==> config.mk <==
export PLATFORM = asap7
export DESIGN_NAME = cpu_control_unit
export DESIGN_NICKNAME = d
export VERILOG_FILES = /design/src/rtl/cpu_pkg.sv /design/src/rtl/cpu_control_unit.sv
export SDC_FILE = /design/constraint.sdc
export NUM_CORES = 1
export LEC_CHECK = 0
export BUFFER_PORTS_ARGS = -buffer_cell BUFx2_ASAP7_75t_R
export CAP_MARGIN = 10
export CELL_PAD_IN_SITES_DETAIL_PLACEMENT = 2
export CELL_PAD_IN_SITES_GLOBAL_PLACEMENT = 2
export CORE_MARGIN = 0.75
export CORE_UTILIZATION = 37
export CORNER = TC
export DETAILED_ROUTE_END_ITERATION = 10
export GPL_TIMING_DRIVEN = 0
export PLACE_DENSITY = 0.95
export SLEW_MARGIN = 20
export SYNTH_ARGS = -nofsm -noshare
export SYNTH_HDL_FRONTEND = slang
export SYNTH_SLANG_ARGS = --single-unit
export TNS_END_PERCENT = 20
==> constraint.sdc <==
# times in ps, capacitances in fF
create_clock -name clk -period 411 [get_ports clk]
set_clock_uncertainty 5 [all_clocks]
set_input_delay 61.65 -clock clk [delete_from_list [all_inputs] [get_ports clk]]
set_output_delay 61.65 -clock clk [all_outputs]
set_load 3 [all_outputs]
==> src/rtl/cpu_pkg.sv <==
// Shared constants for the CPU control path: opcodes, ALU/bus select codes,
// FSM states, NZVC bit positions and the branch condition helper.
package cpu_pkg;

   localparam logic [7:0] LDA_IMM = 8'h86;
   localparam logic [7:0] LDA_DIR = 8'h87;
   localparam logic [7:0] LDB_IMM = 8'h88;
   localparam logic [7:0] LDB_DIR = 8'h89;
   localparam logic [7:0] STA_DIR = 8'h96;
   localparam logic [7:0] STB_DIR = 8'h97;
   localparam logic [7:0] ADD_AB  = 8'h42;
   localparam logic [7:0] SUB_AB  = 8'h43;
   localparam logic [7:0] AND_AB  = 8'h44;
   localparam logic [7:0] OR_AB   = 8'h45;
   localparam logic [7:0] INCA    = 8'h46;
   localparam logic [7:0] INCB    = 8'h47;
   localparam logic [7:0] DECA    = 8'h48;
   localparam logic [7:0] DECB    = 8'h49;
   localparam logic [7:0] XOR_AB  = 8'h4A;
   localparam logic [7:0] NOTA    = 8'h4B;
   localparam logic [7:0] NOTB    = 8'h4C;
   localparam logic [7:0] BRA     = 8'h20;
   localparam logic [7:0] BMI     = 8'h21;
   localparam logic [7:0] BPL     = 8'h22;
   localparam logic [7:0] BEQ     = 8'h23;
   localparam logic [7:0] BNE     = 8'h24;
   localparam logic [7:0] BVS     = 8'h25;
   localparam logic [7:0] BVC     = 8'h26;
   localparam logic [7:0] BCS     = 8'h27;
   localparam logic [7:0] BCC     = 8'h28;

   localparam logic [2:0] ALU_ADD = 3'b000;
   localparam logic [2:0] ALU_SUB = 3'b001;
   localparam logic [2:0] ALU_AND = 3'b010;
   localparam logic [2:0] ALU_OR  = 3'b011;
   localparam logic [2:0] ALU_INC = 3'b100;
   localparam logic [2:0] ALU_DEC = 3'b101;
   localparam logic [2:0] ALU_XOR = 3'b110;
   localparam logic [2:0] ALU_NOT = 3'b111;

   localparam logic [1:0] BUS1_PC   = 2'b00;
   localparam logic [1:0] BUS1_A    = 2'b01;
   localparam logic [1:0] BUS1_B    = 2'b10;
   localparam logic [1:0] BUS2_ALU  = 2'b00;
   localparam logic [1:0] BUS2_BUS1 = 2'b01;
   localparam logic [1:0] BUS2_MEM  = 2'b10;

   localparam int N_IDX = 3;
   localparam int Z_IDX = 2;
   localparam int V_IDX = 1;
   localparam int C_IDX = 0;

   typedef enum logic [4:0] {
      S_FETCH_0, S_FETCH_1, S_FETCH_2, S_DECODE_3,
      S_LDI_4, S_LDI_5, S_LDI_6,
      S_LDD_4, S_LDD_5, S_LDD_6, S_LDD_7, S_LDD_8,
      S_STD_4, S_STD_5, S_STD_6, S_STD_7,
      S_DATA_4,
      S_BR_4, S_BR_5, S_BR_6, S_BRN_4
   } state_t;

   function automatic logic branch_taken(input logic [7:0] op, input logic [3:0] nzvc);
      logic taken;
      taken = 1'b0;
      case (op)
         BRA:     taken = 1'b1;
         BMI:     taken =  nzvc[N_IDX];
         BPL:     taken = ~nzvc[N_IDX];
         BEQ:     taken =  nzvc[Z_IDX];
         BNE:     taken = ~nzvc[Z_IDX];
         BVS:     taken =  nzvc[V_IDX];
         BVC:     taken = ~nzvc[V_IDX];
         BCS:     taken =  nzvc[C_IDX];
         BCC:     taken = ~nzvc[C_IDX];
         default: taken = 1'b0;
      endcase
      return taken;
   endfunction

endpackage

==> src/rtl/cpu_control_unit.sv <==
// Moore fetch/decode/execute sequencer for the 8-bit CPU datapath.
// Instructions take 4 (NOP) to 9 cycles; outputs decode from state and are zero in reset.
module cpu_control_unit
   import cpu_pkg::*;
(
   input  logic       clk,
   input  logic       reset,
   input  logic [7:0] IR,
   input  logic [3:0] CCR_Result,
   output logic       IR_Load,
   output logic       MAR_Load,
   output logic       PC_Load,
   output logic       PC_Inc,
   output logic       A_Load,
   output logic       B_Load,
   output logic [2:0] ALU_Sel,
   output logic       CCR_Load,
   output logic [1:0] Bus1_Sel,
   output logic [1:0] Bus2_Sel,
   output logic       write
);

   state_t     r_state;
   logic [7:0] r_op;
   logic       w_op_is_b;

   // Opcode is latched at dispatch so execute-state outputs depend only on internal state.
   always_ff @(posedge clk) begin
      if (reset) begin
         r_state <= S_FETCH_0;
         r_op    <= 8'h00;
      end else begin
         case (r_state)
            S_FETCH_0:  r_state <= S_FETCH_1;
            S_FETCH_1:  r_state <= S_FETCH_2;
            S_FETCH_2:  r_state <= S_DECODE_3;
            S_DECODE_3: begin
               r_op <= IR;
               case (IR)
                  LDA_IMM, LDB_IMM: r_state <= S_LDI_4;
                  LDA_DIR, LDB_DIR: r_state <= S_LDD_4;
                  STA_DIR, STB_DIR: r_state <= S_STD_4;
                  ADD_AB, SUB_AB, AND_AB, OR_AB, INCA, INCB,
                  DECA, DECB, XOR_AB, NOTA, NOTB: r_state <= S_DATA_4;
                  BRA, BMI, BPL, BEQ, BNE, BVS, BVC, BCS, BCC:
                     r_state <= branch_taken(IR, CCR_Result) ? S_BR_4 : S_BRN_4;
                  default: r_state <= S_FETCH_0;
               endcase
            end
            S_LDI_4:  r_state <= S_LDI_5;
            S_LDI_5:  r_state <= S_LDI_6;
            S_LDD_4:  r_state <= S_LDD_5;
            S_LDD_5:  r_state <= S_LDD_6;
            S_LDD_6:  r_state <= S_LDD_7;
            S_LDD_7:  r_state <= S_LDD_8;
            S_STD_4:  r_state <= S_STD_5;
            S_STD_5:  r_state <= S_STD_6;
            S_STD_6:  r_state <= S_STD_7;
            S_BR_4:   r_state <= S_BR_5;
            S_BR_5:   r_state <= S_BR_6;
            default:  r_state <= S_FETCH_0;
         endcase
      end
   end

   assign w_op_is_b = (r_op == LDB_IMM) || (r_op == LDB_DIR) || (r_op == STB_DIR) ||
                      (r_op == INCB) || (r_op == DECB) || (r_op == NOTB);

   always_comb begin
      IR_Load  = 1'b0;
      MAR_Load = 1'b0;
      PC_Load  = 1'b0;
      PC_Inc   = 1'b0;
      A_Load   = 1'b0;
      B_Load   = 1'b0;
      ALU_Sel  = ALU_ADD;
      CCR_Load = 1'b0;
      Bus1_Sel = BUS1_PC;
      Bus2_Sel = BUS2_ALU;
      write    = 1'b0;
      if (!reset) begin
         case (r_state)
            S_FETCH_0, S_LDI_4, S_LDD_4, S_STD_4, S_BR_4: begin
               Bus1_Sel = BUS1_PC;
               Bus2_Sel = BUS2_BUS1;
               MAR_Load = 1'b1;
            end
            S_FETCH_1, S_LDI_5, S_LDD_5, S_STD_5, S_BRN_4: PC_Inc = 1'b1;
            S_FETCH_2: begin
               Bus2_Sel = BUS2_MEM;
               IR_Load  = 1'b1;
            end
            S_LDD_6, S_STD_6: begin
               Bus2_Sel = BUS2_MEM;
               MAR_Load = 1'b1;
            end
            S_LDI_6, S_LDD_8: begin
               Bus2_Sel = BUS2_MEM;
               A_Load   = ~w_op_is_b;
               B_Load   =  w_op_is_b;
            end
            S_STD_7: begin
               Bus1_Sel = w_op_is_b ? BUS1_B : BUS1_A;
               write    = 1'b1;
            end
            S_DATA_4: begin
               Bus2_Sel = BUS2_ALU;
               CCR_Load = 1'b1;
               Bus1_Sel = w_op_is_b ? BUS1_B : BUS1_A;
               A_Load   = ~w_op_is_b;
               B_Load   =  w_op_is_b;
               case (r_op)
                  SUB_AB:       ALU_Sel = ALU_SUB;
                  AND_AB:       ALU_Sel = ALU_AND;
                  OR_AB:        ALU_Sel = ALU_OR;
                  XOR_AB:       ALU_Sel = ALU_XOR;
                  INCA, INCB:   ALU_Sel = ALU_INC;
                  DECA, DECB:   ALU_Sel = ALU_DEC;
                  NOTA, NOTB:   ALU_Sel = ALU_NOT;
                  default:      ALU_Sel = ALU_ADD;
               endcase
            end
            S_BR_6: begin
               Bus2_Sel = BUS2_MEM;
               PC_Load  = 1'b1;
            end
            default: ;
         endcase
      end
   end

endmodule

==> impl_metrics.tcl <==
set metrics [dict create \
    postCtsHoldBufs 0 \
    synth_nets 194 \
    comb_power_share 0.629 \
    async_flop_share 0 \
    syn-cell-area_um2 19.6 \
    power.share.sequential 0.274 \
    p_switching_mw 0.0934 \
    max-vdd-ir-drop_uv 1740 \
    drt_iter0_markers 46 \
    grt_max_degree 11 \
    critPathRequiredTime_ps 344 \
    yosys.area.top_type "DFFHQNx1" \
    timing.fmax_mhz 2890 \
    n_fill_cell 374 \
    relSlewSlack 0.785 \
    setup_ws_ps 64.7 \
    power_density_nw_per_um2 9770 \
    reg2reg_depth 7 \
    synthFlopType "DFFHQNx1" \
    hpwlAfterDp_um 407 \
    cts_resized 0 \
    overflow 0 \
    gp_congestion 0.514 \
    worstPathArrival_ps 280 \
    h-tree-depth 1 \
    cts.sinks 13 \
    ys_top_cells_by_area "DFFHQNx1 (19%), OA211x2 (8.9%), AND2x2 (8.0%)" \
    die_y_um 8.77 \
    globalRoutem4Util 0.0193 \
    syn_area_per_cell_um2 0.109 \
    fp.dieW_um 8.77 \
    cpPeakStageDelay_ps 49 \
    via_per_inst 6.81 \
    crit_path_max_fanout 7 \
    clkSlewWorstSetupHoldPaths_ps 24 \
    area_delta_synth_final_pct 18.9 \
    crit_path_top_delay_cell "AND5x1" \
    regToRegSetupSlack_ps 129 \
    outcome "finished clean" \
    worst_pin_slew_ps 68.9 \
    cts_root_buf "BUFx2" \
    hold_depth 3 \
    netSwitchingFraction 0.411 \
    drc_errors 0 \
    clkLatencyLatePin_ps 42 \
    grt_pass1_wl_um 813 \
    wl_per_cell_um 1.89 \
    core_area_um2 50.8 \
    clockBufferDepth 2 \
    synth.distinct_cells 33 \
    p_clk_frac 0.097 \
    drv_slew 0 \
    cp_cell_sequence "BUFx2 > INVx1 > AND2x2 > AND4x1 > AND5x1 > OA21x2 > BUFx2" \
    drive_gt1_frac 0.476 \
    internal_power_mw 0.134 \
    yosysTopAreaCellShare 0.194 \
    path_common_cell "BUFx2" \
    start_util 0.385 \
    ys_warn_count 1 \
    timing.rr.end "r_state[2]" \
    ys_seq_area_frac 0.194 \
    wl_um 495 \
    grt_most_used_layer "M2" \
    finalCritPeriodShare 0.843 \
    tns_ps 0 \
    ys_seq_elements 13 \
    cp-startpoint "reset" \
    critPathKind "primary input to output pin" \
    power.leakage_nw 22.5 \
    postCtsSetupBuffers 0 \
    cts_tree "done" \
    grt_use_total 0.0813 \
    cp.depth 7 \
    grt_pass1_vias 1756 \
    cts_buffers 3 \
    cp_top_family "simple AND/OR/NAND/NOR gates" \
    hold_violations 0 \
    ant_nets 0 \
    portBuffers 26 \
    ios 29 \
    setup_viol 0 \
    startpoint_type "primary input" \
    syn_inst 180 \
    row_count 26 \
    r2r-start "r_state[3]" \
    finalPower_mw 0.228 \
    dr.pass1.iters 4 \
    grt_use_m2 0.179 \
    end_kind "output pin" \
    final_net_count 225 \
    fin_crit_ps 346 \
    cp_num_buf_inv 3 \
    min_path_type "primary input to flip-flop" \
    vias 1783 \
    maxCapViolCount 0 \
    gr-usage-m3 0.174 \
    rsz0062_at_grt "no" \
    dieArea_um2 77.0 \
    pre_cts_ws_ps 63.3 \
    antenna_cells 0 \
    setup.worst_path.end "ALU_Sel[0]" \
]
-- cells by family (layout without fill, tap and decap cells) --
group	after synthesis	after routing	share of synthesized area
XOR/XNOR	2	2	0.0164
AO/OA/AOI/OAI	52	52	0.310
flip-flops	13	13	0.194
buffers and inverters	35	65	0.109
AND/OR/NAND/NOR	78	78	0.370
-- synthesized netlist by cell type, types with 4 or more instances --
library cell and count:
INVx1 23, AND2x2 18, AND3x1 17, OA211x2 15, DFFHQNx1 13, OA21x2 10
OR2x2 9, OR3x1 8, AND4x1 7, AO21x1 7, BUFx2 6, AOI21x1 5
NOR2x1 5, AO32x1 4, NAND2x1 4
-- cell type report --
class                      count  area [µm²]  area share
multi-input combinational    132        13.6       0.586
tap                           52        1.52      0.0651
inverter                      24        1.06      0.0457
sequential                    13        3.79       0.163
buffer                        11        1.08      0.0463
timing repair buffer          26        1.90      0.0814
clock buffer                   4       0.292      0.0125
-- per-stage QoR --
step	hold slack, ps	std cells	utilization	area, µm²
2_1_floorplan	64.0	180	-	19.6
3_3_place_gp	68.8	258	0.453	23.0
3_5_place_dp	69.9	258	0.453	23.0
4_1_cts	39.4	262	0.458	23.3
5_1_grt	39.6	262	0.458	23.3
6_report	40.0	262	0.458	23.3
-- cells in the final DEF (no fill, tap or decap), types with 2 or more instances in the layout --
master and n:
AO21x1 7, AND3x1 17, OA21x2 10, AOI211x1 2
OR2x2 9, OR4x2 2, OAI21x1 2, AOI21x1 5
NAND2x1 4, XNOR2x2 2, AND2x2 18, AO32x1 4
AO221x1 3, OR4x1 3, AND5x1 2, AND4x1 7
OA211x2 15, BUFx6f 3, BUFx2 36, OR3x1 8
INVx1 23, DFFHQNx1 13, NOR2x1 5
-- routing by layer --
layer / routed length [µm] / vias up
M6: 0 / 0
M5: 11 / 0
M1: - / 713
M2: 192 / 976
M4: 33 / 16
M7: 0 / -
M3: 258 / 78
-- tightest hold or removal path, cell delays in order --
cell     delay, ps
BUFx2           18
INVx1           12
AOI21x1         10
-- state kept, by name, summed over array words and instances, names as in the netlist --
signal and flops:
r_op 8, r_state 5
-- worst min path at each step --
stage | slack [ps] | startpoint | end
3_5_place_dp | 70 | r_op[5] | r_op[5]
4_1_cts | 39 | IR[5] | r_op[5]
5_1_grt | 40 | IR[5] | r_op[5]
2_1_floorplan | 64 | IR[5] | r_op[5]
6_report | 40 | IR[5] | r_op[5]
3_3_place_gp | 69 | r_op[5] | r_op[5]
-- power groups by stage --
| stage | clock network, mW | registers, mW | logic, mW |
|---|---|---|---|
| final | 0.0221 | 0.0623 | 0.143 |
| after global placement | 0 | 0.0639 | 0.141 |
| after detailed placement | 0 | 0.0642 | 0.143 |
| after global routing | 0.0234 | 0.0632 | 0.150 |
| after CTS | 0.0225 | 0.0624 | 0.143 |
| after floorplan | 0 | 0.0630 | 0.121 |
No activity file was read; power rests on OpenSTA's default activity.
